===== config.mk =====
export PLATFORM = ihp-sg13g2
export DESIGN_NAME = proc_pipe
export DESIGN_NICKNAME = d
export VERILOG_FILES = /design/src/rtl/proc_pipe.sv
export SDC_FILE = /design/constraint.sdc
export NUM_CORES = 1
export LEC_CHECK = 0
export BUFFER_PORTS_ARGS = -buffer_cell sg13g2_buf_4
export CORE_MARGIN = 24
export CORE_UTILIZATION = 53
export CTS_CLUSTER_SIZE = 4
export DETAILED_ROUTE_END_ITERATION = 8
export PLACE_DENSITY_LB_ADDON = 0.08
export SLEW_MARGIN = 20
export SYNTH_ARGS = -nofsm -noshare
export SYNTH_HDL_FRONTEND = slang
export SYNTH_SLANG_ARGS = --single-unit

===== constraint.sdc =====
create_clock -name clk -period 1.29 [get_ports clk]
set_input_delay 0.387 -clock clk [delete_from_list [all_inputs] [get_ports clk]]
set_output_delay 0.387 -clock clk [all_outputs]
set_load 0.03 [all_outputs]

===== src/rtl/proc_pipe.sv =====
// proc_pipe: packet-processing sequencer.
//
// On an accepted start it runs the parser once, then walks the enabled
// matcher/executor stage pairs in ascending index order. Each stage hands its
// executor either the stage's hit or miss action address, depending on the
// matcher verdict. Every wait state (PARSE, MATCH, EXEC) is guarded by a
// watchdog that aborts the run when the expected ready does not arrive.
//
// Ports:
//   clk, rst            - clock (rising edge); asynchronous active-low reset
//   start_i             - request a run (accepted only when idle, no cfg write)
//   busy_o              - high while a run is in progress
//   done_o / err_o      - one-cycle completion pulse / abort qualifier
//   err_code_o          - 0 none, 1 parser, 2 matcher, 3 executor
//   err_stage_o         - stage index of the abort (0 for the parser)
//   hit_mask_o          - per-stage match result of the current/last run
//   cfg_*               - stage enable and hit/miss address write port, acked
//   ps_start_o/ps_ready_i                 - parser handshake
//   mt_start_o/mt_ready_i/mt_is_match_i   - per-stage matcher handshakes
//   ex_start_o/ex_ready_i                 - per-stage executor handshakes
//   ex_op_start_cnt_o   - action address, valid from the ex_start_o pulse
module proc_pipe #(
    parameter int NUM_STAGES = 4,
    parameter int ADDR_W     = 32,
    parameter int TIMEOUT    = 1024,
    parameter int STAGE_W    = (NUM_STAGES > 1) ? $clog2(NUM_STAGES) : 1
) (
    input  logic                  clk,
    input  logic                  rst,
    input  logic                  start_i,
    output logic                  busy_o,
    output logic                  done_o,
    output logic                  err_o,
    output logic [1:0]            err_code_o,
    output logic [STAGE_W-1:0]    err_stage_o,
    output logic [NUM_STAGES-1:0] hit_mask_o,
    input  logic                  cfg_we_i,
    input  logic [STAGE_W-1:0]    cfg_stage_i,
    input  logic                  cfg_en_i,
    input  logic [ADDR_W-1:0]     cfg_hit_addr_i,
    input  logic [ADDR_W-1:0]     cfg_miss_addr_i,
    output logic                  cfg_ack_o,
    output logic                  ps_start_o,
    input  logic                  ps_ready_i,
    output logic [NUM_STAGES-1:0] mt_start_o,
    input  logic [NUM_STAGES-1:0] mt_ready_i,
    input  logic [NUM_STAGES-1:0] mt_is_match_i,
    output logic [NUM_STAGES-1:0] ex_start_o,
    input  logic [NUM_STAGES-1:0] ex_ready_i,
    output logic [ADDR_W-1:0]     ex_op_start_cnt_o
);

    localparam int WD_W = (TIMEOUT > 1) ? $clog2(TIMEOUT) : 1;
    localparam bit WD_EN = (TIMEOUT > 0);
    localparam logic [WD_W-1:0] WD_LAST = (TIMEOUT > 0) ? WD_W'(TIMEOUT - 1) : '0;

    typedef enum logic [1:0] {
        FREE  = 2'd0,
        PARSE = 2'd1,
        MATCH = 2'd2,
        EXEC  = 2'd3
    } state_e;

    localparam logic [1:0] ERR_PARSER   = 2'd1;
    localparam logic [1:0] ERR_MATCHER  = 2'd2;
    localparam logic [1:0] ERR_EXECUTOR = 2'd3;

    state_e                state_q, state_d;
    logic [STAGE_W-1:0]    cur_q, cur_d;
    logic [WD_W-1:0]       wd_q, wd_d;
    logic                  done_q, done_d;
    logic                  err_q, err_d;
    logic [1:0]            err_code_q, err_code_d;
    logic [STAGE_W-1:0]    err_stage_q, err_stage_d;
    logic [NUM_STAGES-1:0] hit_mask_q, hit_mask_d;
    logic                  cfg_ack_q, cfg_ack_d;
    logic                  ps_start_q, ps_start_d;
    logic [NUM_STAGES-1:0] mt_start_q, mt_start_d;
    logic [NUM_STAGES-1:0] ex_start_q, ex_start_d;
    logic [ADDR_W-1:0]     ex_addr_q, ex_addr_d;

    // Stage configuration table
    logic [NUM_STAGES-1:0] en_q;
    logic [ADDR_W-1:0]     hit_addr_q  [NUM_STAGES];
    logic [ADDR_W-1:0]     miss_addr_q [NUM_STAGES];
    logic                  cfg_wr;

    // Lowest enabled stage overall, and lowest enabled stage above cur_q.
    // Both are combinational so skipping disabled stages costs no cycles.
    logic                  first_vld, next_vld;
    logic [STAGE_W-1:0]    first_idx, next_idx;
    logic                  wd_expired;

    always_comb begin
        first_vld = 1'b0;
        first_idx = '0;
        next_vld  = 1'b0;
        next_idx  = '0;
        for (int unsigned i = 0; i < NUM_STAGES; i++) begin
            if (en_q[i] && !first_vld) begin
                first_vld = 1'b1;
                first_idx = STAGE_W'(i);
            end
            if (en_q[i] && !next_vld && (i > 32'(cur_q))) begin
                next_vld = 1'b1;
                next_idx = STAGE_W'(i);
            end
        end
    end

    assign wd_expired = WD_EN && (wd_q == WD_LAST);

    always_comb begin
        state_d     = state_q;
        cur_d       = cur_q;
        wd_d        = wd_q + WD_W'(1);
        done_d      = 1'b0;
        err_d       = err_q;
        err_code_d  = err_code_q;
        err_stage_d = err_stage_q;
        hit_mask_d  = hit_mask_q;
        cfg_ack_d   = 1'b0;
        ps_start_d  = 1'b0;
        mt_start_d  = '0;
        ex_start_d  = '0;
        ex_addr_d   = ex_addr_q;
        cfg_wr      = 1'b0;

        unique case (state_q)
            FREE: begin
                wd_d = '0;
                // A config write takes priority; a simultaneous start is dropped.
                if (cfg_we_i) begin
                    if (32'(cfg_stage_i) < NUM_STAGES) begin
                        cfg_wr    = 1'b1;
                        cfg_ack_d = 1'b1;
                    end
                end else if (start_i) begin
                    hit_mask_d  = '0;
                    err_d       = 1'b0;
                    err_code_d  = '0;
                    err_stage_d = '0;
                    cur_d       = '0;
                    ps_start_d  = 1'b1;
                    state_d     = PARSE;
                end
            end

            PARSE: begin
                if (ps_ready_i) begin
                    wd_d = '0;
                    if (first_vld) begin
                        cur_d                 = first_idx;
                        mt_start_d[first_idx] = 1'b1;
                        state_d               = MATCH;
                    end else begin
                        done_d  = 1'b1;
                        state_d = FREE;
                    end
                end else if (wd_expired) begin
                    done_d      = 1'b1;
                    err_d       = 1'b1;
                    err_code_d  = ERR_PARSER;
                    err_stage_d = '0;
                    state_d     = FREE;
                end
            end

            MATCH: begin
                if (mt_ready_i[cur_q]) begin
                    wd_d              = '0;
                    hit_mask_d[cur_q] = mt_is_match_i[cur_q];
                    ex_addr_d         = mt_is_match_i[cur_q] ? hit_addr_q[cur_q]
                                                             : miss_addr_q[cur_q];
                    ex_start_d[cur_q] = 1'b1;
                    state_d           = EXEC;
                end else if (wd_expired) begin
                    done_d      = 1'b1;
                    err_d       = 1'b1;
                    err_code_d  = ERR_MATCHER;
                    err_stage_d = cur_q;
                    state_d     = FREE;
                end
            end

            EXEC: begin
                if (ex_ready_i[cur_q]) begin
                    wd_d = '0;
                    if (next_vld) begin
                        cur_d                = next_idx;
                        mt_start_d[next_idx] = 1'b1;
                        state_d              = MATCH;
                    end else begin
                        done_d  = 1'b1;
                        state_d = FREE;
                    end
                end else if (wd_expired) begin
                    done_d      = 1'b1;
                    err_d       = 1'b1;
                    err_code_d  = ERR_EXECUTOR;
                    err_stage_d = cur_q;
                    state_d     = FREE;
                end
            end

            default: state_d = FREE;
        endcase
    end

    always_ff @(posedge clk or negedge rst) begin
        if (!rst) begin
            state_q     <= FREE;
            cur_q       <= '0;
            wd_q        <= '0;
            done_q      <= 1'b0;
            err_q       <= 1'b0;
            err_code_q  <= '0;
            err_stage_q <= '0;
            hit_mask_q  <= '0;
            cfg_ack_q   <= 1'b0;
            ps_start_q  <= 1'b0;
            mt_start_q  <= '0;
            ex_start_q  <= '0;
            ex_addr_q   <= '0;
        end else begin
            state_q     <= state_d;
            cur_q       <= cur_d;
            wd_q        <= wd_d;
            done_q      <= done_d;
            err_q       <= err_d;
            err_code_q  <= err_code_d;
            err_stage_q <= err_stage_d;
            hit_mask_q  <= hit_mask_d;
            cfg_ack_q   <= cfg_ack_d;
            ps_start_q  <= ps_start_d;
            mt_start_q  <= mt_start_d;
            ex_start_q  <= ex_start_d;
            ex_addr_q   <= ex_addr_d;
        end
    end

    always_ff @(posedge clk or negedge rst) begin
        if (!rst) begin
            en_q <= '1;
            for (int unsigned i = 0; i < NUM_STAGES; i++) begin
                hit_addr_q[i]  <= '0;
                miss_addr_q[i] <= '0;
            end
        end else if (cfg_wr) begin
            en_q[cfg_stage_i]        <= cfg_en_i;
            hit_addr_q[cfg_stage_i]  <= cfg_hit_addr_i;
            miss_addr_q[cfg_stage_i] <= cfg_miss_addr_i;
        end
    end

    assign busy_o            = (state_q != FREE);
    assign done_o            = done_q;
    assign err_o             = err_q;
    assign err_code_o        = err_code_q;
    assign err_stage_o       = err_stage_q;
    assign hit_mask_o        = hit_mask_q;
    assign cfg_ack_o         = cfg_ack_q;
    assign ps_start_o        = ps_start_q;
    assign mt_start_o        = mt_start_q;
    assign ex_start_o        = ex_start_q;
    assign ex_op_start_cnt_o = ex_addr_q;

endmodule


==> results.md, run 1 <==
- Pre-Repair DR Iteration Count: 4
- Routed WL: 51500 um
- Starting Density: a little over half
- Post-synthesis cell count: about 1000
- Max Clk Rate: roughly 0.8 GHz
- Nets: around 1500
- Drt via density: approximately 6.6
- Setup Viol. Count Final: 0
- Area leader, netlist: dfrbpq_1
- Multi-input gate area: 9780 sq um
- Peak supply drop: about 23 mV
- H-tree levels: 4
- CP arrival: between 1500 and 2000 ps
- Tot Pwr: ~40000 uW
- Primary FF master, synth: dfrbpq_1
- Top delay family on crit path: simple AND/OR/NAND/NOR gates
- Power per cell area: 1130 nW/um^2
- Largest net degree at the start of global routing: 17
- Hold_buf cts: 0
- Fill cells: about 1800
- Ant diodes: 0
- Failing checks: fanout limit
- Num CTS Buffers: 99
- Final worst-path cycle share: 99.3%
- Worst slack, placed: -175 ps
- Die W: 272 um
- CTS Buffer Depth: 3
- RSZ-0062 raised after global routing: yes
- DRC: 0
- Setup ws final: around 9.4 ps
- First-pass GRT wire length: slightly below 80000 um
- Placer Congestion: about 0.50
- Mapped cell area: 26500 sq um
- Worst Hold Class: in -> reg
- CORE AREA: 49000 sq um
- Post-DP HPWL: between 30000 and 40000 um
- TritonCTS clock tree: done
- Vias: between 9000 and 10000
- Max-fanout violation count: 1
- Commonest cells post-synth: dfrbpq_1, mux2_1, a21oi_1
- Row cnt: between 50 and 60
- Die area: between 70000 and 80000 sq um
- Final Hold Fails: 0
- Tap cells: 0
- CP required: 1570 ps
- Final antenna-violating net count: 0
- Clock slew at reported path FFs: about 20 ps
- CP cell instances: buf_8, mux2_1, nand3b_1, nand2_2, or4_1, mux2_1
- Status: complete, but fails checks
- Worst Tran Pin Value: 262 ps
- Number of synthesized register bits: about 330
- Fin Setup TNS: 0 ps
- Clk_skew: roughly 8.3 ps
- CP dominant cell by count: mux2_1
- Fin crit period: 1280 ps
- Wire per inst: approximately 36 um
- Share of cells above drive strength 1: about 29%
- Top-count cell post-synth: dfrbpq_1
- Top-area cell type share of the netlist area: approximately three fifths
- Crit Path Category: reg -> reg
- Sink Count: around 330
- Crit-path max FO: 6
- CP peak stage delay: between 300 and 400 ps
- Vias in the first global route: slightly above 10000
- CP Launch Type: flop
- Leak pwr: about 1.2 uW
- Worst skew pair latency: approximately 400 ps
- Grt ovf: 0
- CP endpoint kind: flop
- Seq. cell area: around 16000 sq um
- Port Buffers: between 100 and 150
- Library cells used by synthesis: 29
- Initial antenna violation count: 0
- WP buf/inv: 1
- Synthesis-to-layout area growth: 36.3%
- Ranking of synthesized cells by area: dfrbpq_1, mux2_1, mux4_1
- MaxCap Viol Count: 0
- Root Driver: buf_8
- Highest-delay cell along the critical path: or4_1
- Syn Area/Cell: 26.4 sq um
- Die Y: around 270 um
- Syn nets: around 1100
- Slew margin rel.: between 80% and 90%
- Seq/Total Area, Yosys: between 60% and 70%
- Count of pins over their slew limit: 0
- Initial DRC Count: slightly below 400
- Yosys warns: 1
- Total GRT Usage: 9.13%
- I/O pins: between 100 and 150
## metrics by stage
stage	hold slack, ps	instance area [sq um]	util [%]	instances
5_1_grt	119	36200	73.8	1413
4_1_cts	132	36000	73.3	1407
6_report	158	36200	73.8	1413
2_1_floorplan	259	26500	-	1006
3_5_place_dp	290	30800	62.7	1287
3_3_place_gp	280	30800	62.7	1287
## logic make-up (layout without fill, tap and decap cells)
kind of cell           Yosys count  count (layout)  share of synthesized area [%]
multiplexers                   333             333                           27.7
AND/OR/NAND/NOR                156             156                           5.06
buffers and inverters           83             490                           3.15
flip-flops                     326             326                           60.2
XOR/XNOR                         9               9                          0.492
AO/OA/AOI/OAI                   99              99                           3.40
## report_power, final
group          total, uW  switching, uW  internal [uW]
Sequential         16000            471          15500
Clock              16900           4320          12600
Combinational       7800           3180           4620
Total              40700           7970          32700
## worst paths after layout
path	end	depth (start not counted)	slack [ps]	from
max in group asynchronous	hit_addr_q[108]$_DFFE_PN0P_	3	620	rst
max reg2reg	err_code_o[1]$_DFFE_PN0P_	6	9	cur_q[1]$_DFFE_PN0P_
min reg2reg	err_o$_DFFE_PN0P_	2	290	err_o$_DFFE_PN0P_
max	err_code_o[1]$_DFFE_PN0P_	6	9	cur_q[1]$_DFFE_PN0P_
min	en_q[0]$_DFFE_PN1P_	2	160	cfg_en_i
min in group asynchronous	miss_addr_q[108]$_DFFE_PN0P_	2	350	rst
## cell type report
cell class / instances / share of cell area (%)
flip-flops and latches: 326 / 44.2
multi-input cells: 597 / 27.0
repair buffers: 364 / 14.5
clock buffers: 117 / 14.2
inverters: 8 / 0.130
clock inverters: 1 / 0.0201
## per-layer routing
layer	vias up	GRT usage, %	routed length, um
Metal1	4792	-	-
Metal5	-	0	0
Metal2	4422	21.2	26200
Metal4	0	0	550
Metal3	102	15.8	24700
## placed cells by master, fill, tap and decap left out, types with 4 or more instances in the layout
master    instances
nand2_1          14
nand3_1           8
nor2_1           54
xor2_1            6
buf_2            41
o21ai_1          24
buf_1            90
dfrbpq_2          4
buf_4           164
inv_1             6
a21oi_1          70
nor2b_2           5
buf_16          118
mux2_1          267
buf_8            68
nand2b_1          4
and2_1           16
nor2b_1          33
mux4_1           66
dfrbpq_1        322
## worst register-to-register path: cells and delay by family (launching register included)
kind / cells / stage delay, ps
buffers and inverters: 1 / 90
AND/OR/NAND/NOR: 3 / 530
flip-flops: 1 / 200
multiplexers: 2 / 350
## repair_timing
| action | 4_1_cts | 5_1_grt |
|---|---|---|
| pin swaps | 3 | 5 |
| setup endpoints to repair | 70 | 128 |
| resized for setup | 6 | 27 |
| setup buffers | 2 | 6 |
| hold endpoints to repair | 0 | 0 |
## registers in the layout (all words and copies together) (netlist names)
name               count
cfg_ack_o              1
cur_q                  2
done_o                 1
en_q                   4
err_code_o             2
err_o                  1
err_stage_o            2
ex_op_start_cnt_o     32
ex_start_o             4
hit_addr_q           128
hit_mask_o             4
miss_addr_q          128
mt_start_o             4
ps_start_o             1
state_q                2
wd_q                  10
Power figures use the tool's default switching activity.
==> inputs of run 2 (changes only) <==
- SETUP_SLACK_MARGIN: not set -> 0.2
==> run 2 against run 1 <==
Compared with the run above: the run still ends with fanout limit unresolved; clock-buffer cell count stayed put; critical path depth up 4; sequential share of layout area decreased by 3.4 points; critical path type unchanged; highest routed layer unchanged.
==> results.md, run 2 (synthesis results as in run 1) <==
- Status: complete, but fails checks
- Failing checks: fanout limit
- Worst reg2reg setup slack: 20 ps
- Routed WL: approximately 56000 um
- Synthesis-to-layout area growth: 48.7%
- Crit. path cell count: 10
- Die W: between 200 and 300 um
- Fin crit period: 1270 ps
- WP buf/inv: 6
- Grt ovf: 0
- Hold_ws: 149 ps
- Total GRT Usage: 9.84%
- CP dominant cell by count: buf_16
- CP peak stage delay: roughly 180 ps
- Root Driver: buf_8
- Vias: between 9000 and 10000
- R2r worst-path depth: 10
- Hold_buf cts: 0
- Commonest non-fill, non-tap cell in the layout: dfrbpq_1
- Nets: roughly 1600
- Top delay family on crit path: buffers and inverters
- Worst hold path depth: 2
- Peak supply drop: ~19 mV
- Fin Setup TNS: 0 ps
- Count of pins over their slew limit: 0
- Vias in the first global route: about 11000
- Clock slew at reported path FFs: around 20 ps
- Max-fanout violation count: 1
- Share of cells above drive strength 1: between 30% and 40%
- H-tree levels: 4
- Die Y: between 200 and 300 um
- Tot Pwr: around 43000 uW
- Port Buffers: 136
- Initial DRC Count: roughly 480
- RSZ-0062 raised after global routing: yes
- Largest net degree at the start of global routing: 17
- Worst Hold Class: in -> reg
- Ant diodes: 0
- CTS Buffer Depth: 3
- Power per cell area: roughly 1100 nW/um^2
- Finished Core Util: about four fifths
- Most frequent cells in the layout: dfrbpq_1, mux2_1, buf_16, buf_1, buf_8
- Crit Path Category: reg -> reg
- Placer Congestion: around 0.5
- Crit-path max FO: 7
- CP cell instances: nor2_2, buf_2, nand2_2, inv_4, buf_1, nand3b_1, buf_4, buf_16, buf_16, mux2_1
- Pre-Repair DR Iteration Count: 5
- Worst Tran Pin Value: 234 ps
- Drt via density: between 6 and 7
- Num CTS Buffers: slightly below 100
- Worst skew pair latency: roughly 400 ps
- Row cnt: between 50 and 60
- CP endpoint kind: flop
- Starting Density: 54.1%
- Clk_skew: between 6 and 7 ps
- Setup Viol. Count Final: 0
- Final antenna-violating net count: 0
- MaxCap Viol Count: 0
- Max Clk Rate: slightly below 0.8 GHz
- DRC: 0
- CP arrival: approximately 1600 ps
- Die area: ~74000 sq um
- CP Launch Type: flop
- Post-DP HPWL: 37800 um
- Tap cells: 0
- Highest-delay cell along the critical path: dfrbpq_2
- TritonCTS clock tree: done
- CP required: 1570 ps
- Initial antenna violation count: 0
- Final Hold Fails: 0
- Slew margin rel.: 90.7%
- Final worst-path cycle share: a little under 100%
- Leak pwr: 1.12 uW
- First-pass GRT wire length: between 80000 and 90000 um
- I/O pins: around 140
- Sink Count: 326
- Wire per inst: 37.5 um
- CORE AREA: between 40000 and 50000 sq um
## run 2: repair_timing
action | in CTS | in global routing
resized for setup | 312 | 44
setup buffers | 65 | 42
setup endpoints to repair | 361 | 377
pin swaps | 36 | 15
## run 2: layout make-up
type	instances	area (sq um)
clock buffers	117	5130
clock inverters	1	7.26
flip-flops and latches	326	16100
inverters	8	59.9
repair buffers	447	8120
fillers	1409	9590
multi-input cells	597	10100
## run 2: per-stage QoR
stage	area (sq um)	setup slack, ps	std cells
detailed placement	30400	-155	1271
finish	39500	18.9	1496
floorplan	26800	39.6	1006
global placement	30400	-82.3	1271
global route	39500	-76.8	1496
CTS	38900	39.2	1454
## run 2: worst register-to-register path: cells and delay by family (launching register included)
kind	cells	stage delay, ps
mux	1	140
simple gates	3	270
buf+inv	6	540
flops	1	180
## run 2: routing by layer
| metal | GRT usage [%] | routed length [um] | up-vias | share of wire, % |
|---|---|---|---|---|
| Metal5 | 0 | 0 | - | 0 |
| Metal4 | 0.0759 | 801 | 0 | 1.4 |
| Metal3 | 16.0 | 25100 | 120 | 45 |
| Metal2 | 24.1 | 30200 | 4688 | 54 |
| Metal1 | - | - | 4972 | - |
## run 2: worst paths after layout
| kind | end | startpoint |
|---|---|---|
| min in group asynchronous | miss_addr_q[105]$_DFFE_PN0P_ | rst |
| min reg2reg | mt_start_o[1]$_DFF_PN0_ | en_q[1]$_DFFE_PN1P_ |
| min | en_q[0]$_DFFE_PN1P_ | cfg_en_i |
| max | hit_addr_q[78]$_DFFE_PN0P_ | state_q[0]$_DFFE_PN0P_ |
| max in group asynchronous | miss_addr_q[87]$_DFFE_PN0P_ | rst |
| max reg2reg | hit_addr_q[78]$_DFFE_PN0P_ | state_q[0]$_DFFE_PN0P_ |
## run 2: power breakdown
group	switching (uW)	internal (uW)
logic	3680	6000
registers	594	15600
clock network	4350	12600
total	8630	34200
==> inputs of run 3 (changes only) <==
- MAX_ROUTING_LAYER: not set -> Metal4
==> run 3 against run 2 <==
Compared with the run above: the run ends with fanout limit, setup timing unresolved; sequential power about the same; hold slack gained 2.3 ps; non-clock buffer count is 2 higher; power about the same.
==> results.md, run 3 (synthesis results as in run 1) <==
- Hold_ws: roughly 150 ps
- Worst Tran Pin Value: about 240 ps
- Fill cells: between 1000 and 1500
- Commonest non-fill, non-tap cell in the layout: dfrbpq_1
- Highest-delay cell along the critical path: dfrbpq_2
- Final antenna-violating net count: 0
- Nets: around 1600
- CP arrival: 1600 ps
- Initial antenna violation count: 0
- Fin Setup TNS: -80.9 ps
- Die W: 272 um
- Max Clk Rate: between 0.7 and 0.8 GHz
- Top delay family on crit path: buffers and inverters
- CP endpoint kind: flop
- Ant diodes: 0
- Status: complete, but fails checks
- Final Non-Filler Cells: between 1000 and 1500
- Metal3 WL post-DR: around 25000 um
- Tap cells: 0
- CTS Buffer Depth: 3
- RSZ-0062 raised after global routing: yes
- Final Hold Fails: 0
- CP required: 1580 ps
- First-pass GRT wire length: ~84000 um
- Die Y: ~270 um
- Post-route design area: a little under 40000 sq um
- Fin crit period: about 1300 ps
- Crit. path cell count: 10
- Routed WL: ~57000 um
- TritonCTS clock tree: done
- R2r worst-path depth: 10
- Setup Viol. Count Final: 9
- Final worst-path cycle share: 102%
- Die area: approximately 74000 sq um
- Placer Congestion: between 0.6 and 0.7
- I/O pins: 137
- CP peak stage delay: between 150 and 200 ps
- Tot Pwr: between 40000 and 50000 uW
- Wire per inst: between 30 and 40 um
- Power per cell area: 1080 nW/um^2
- Largest net degree at the start of global routing: 17
- Crit-path max FO: 7
- Starting Density: between 50% and 60%
- Initial DRC Count: ~550
- MaxCap Viol Count: 0
- Root Driver: buf_8
- Metal2 WL: approximately 31000 um
- Pre-Repair DR Iteration Count: 4
- Worst skew pair latency: 410 ps
- Dpl cell area: just over 30000 sq um
- CP cell instances: nor2_2, buf_2, nand2_2, buf_2, nor3_2, buf_2, buf_16, buf_2, buf_16, mux2_1
- Sink Count: 326
- Multi-input gate area: around 10000 sq um
- Grt ovf: 0
- WL Metal4: 1110 um
- Max-fanout violation count: 1
- Peak supply drop: between 100 and 150 mV
- Clock slew at reported path FFs: approximately 20 ps
- Seq. cell area: about 16000 sq um
- Placed Cells: 1271
- Count of pins over their slew limit: 0
- CP Launch Type: flop
- Slew margin rel.: 90.6%
- Failing checks: fanout limit, setup timing
- Vias in the first global route: roughly 11000
- Share of cells above drive strength 1: 38.4%
- Crit Path Category: reg -> reg
- H-tree levels: 4
- Hold_buf cts: 0
- DRC: 0
- WP buf/inv: 6
- Worst Hold Class: in -> reg
- Post-DP HPWL: between 30000 and 40000 um
- Port Buffers: 136
- Leak pwr: 1.11 uW
- Clk_skew: between 15 and 20 ps
- Num CTS Buffers: just under 100
- Worst hold path depth: 2
- CORE AREA: just under 50000 sq um
- Vias: between 9000 and 10000
- Synthesis-to-layout area growth: 49.3%
- Total GRT Usage: about 14%
- Setup ws final: -22.4 ps
- Drt via density: around 6.6
- Row cnt: 58
- Most frequent cells in the layout: dfrbpq_1, mux2_1, buf_16, buf_1, buf_8
- CP dominant cell by count: buf_2
## run 3: cell count changes in the layout (fill, tap and decap cells not counted), moves of 2 or more
cell	change
a21oi_1	-2
a21oi_2	+2
buf_16	+5
buf_2	+2
buf_8	-3
nor2b_1	-3
nor2b_2	+3
## run 3: repair_timing
action                                 4_1_cts  5_1_grt
gates resized for setup                    312       55
setup endpoints to repair                  361      377
setup buffers                               65       44
endpoints found under the hold margin        0        0
gates cloned                                 0        0
pin swaps                                   36       16
## run 3: metrics by stage
| stage | worst slack [ps] | util [%] |
|---|---|---|
| finish | -22.4 | 80.8 |
| global placement | -82.3 | 62.1 |
| detailed placement | -155 | 62.1 |
| floorplan | 39.6 | - |
| global route | -92.6 | 80.8 |
| CTS | 39.2 | 79.3 |
## run 3: per-layer routing
layer	track usage (%)	vias to the layer above	share of wire [%]
Metal3	15.9	167	44
Metal1	-	4974	-
Metal5	-	-	0
Metal2	24.2	4775	54
Metal4	0.0759	0	1.9
## run 3: path summary, 6_finish.rpt
check	endpoint	startpoint	slack, ps
max in group asynchronous	miss_addr_q[117]$_DFFE_PN0P_	rst	590
min in group asynchronous	miss_addr_q[105]$_DFFE_PN0P_	rst	300
worst min register to register	mt_start_o[1]$_DFF_PN0_	en_q[1]$_DFFE_PN1P_	290
worst min-delay path	en_q[0]$_DFFE_PN1P_	cfg_en_i	150
worst max-delay path	miss_addr_q[105]$_DFFE_PN0P_	state_q[0]$_DFFE_PN0P_	-20
worst max register to register	miss_addr_q[105]$_DFFE_PN0P_	state_q[0]$_DFFE_PN0P_	-20
## run 3: layout make-up
class / instances / area share (%)
Sequential cell: 326 / 40.6
Inverter: 8 / 0.142
Multi-Input combinational cell: 597 / 25.5
Clock buffer: 117 / 13.0
Timing Repair Buffer: 449 / 20.9
Clock inverter: 1 / 0.0183
## run 3: power breakdown
group,switching [uW],internal (uW),total (uW)
combinational,3730,5940,9670
sequential,600,15600,16200
clock,4370,12600,17000
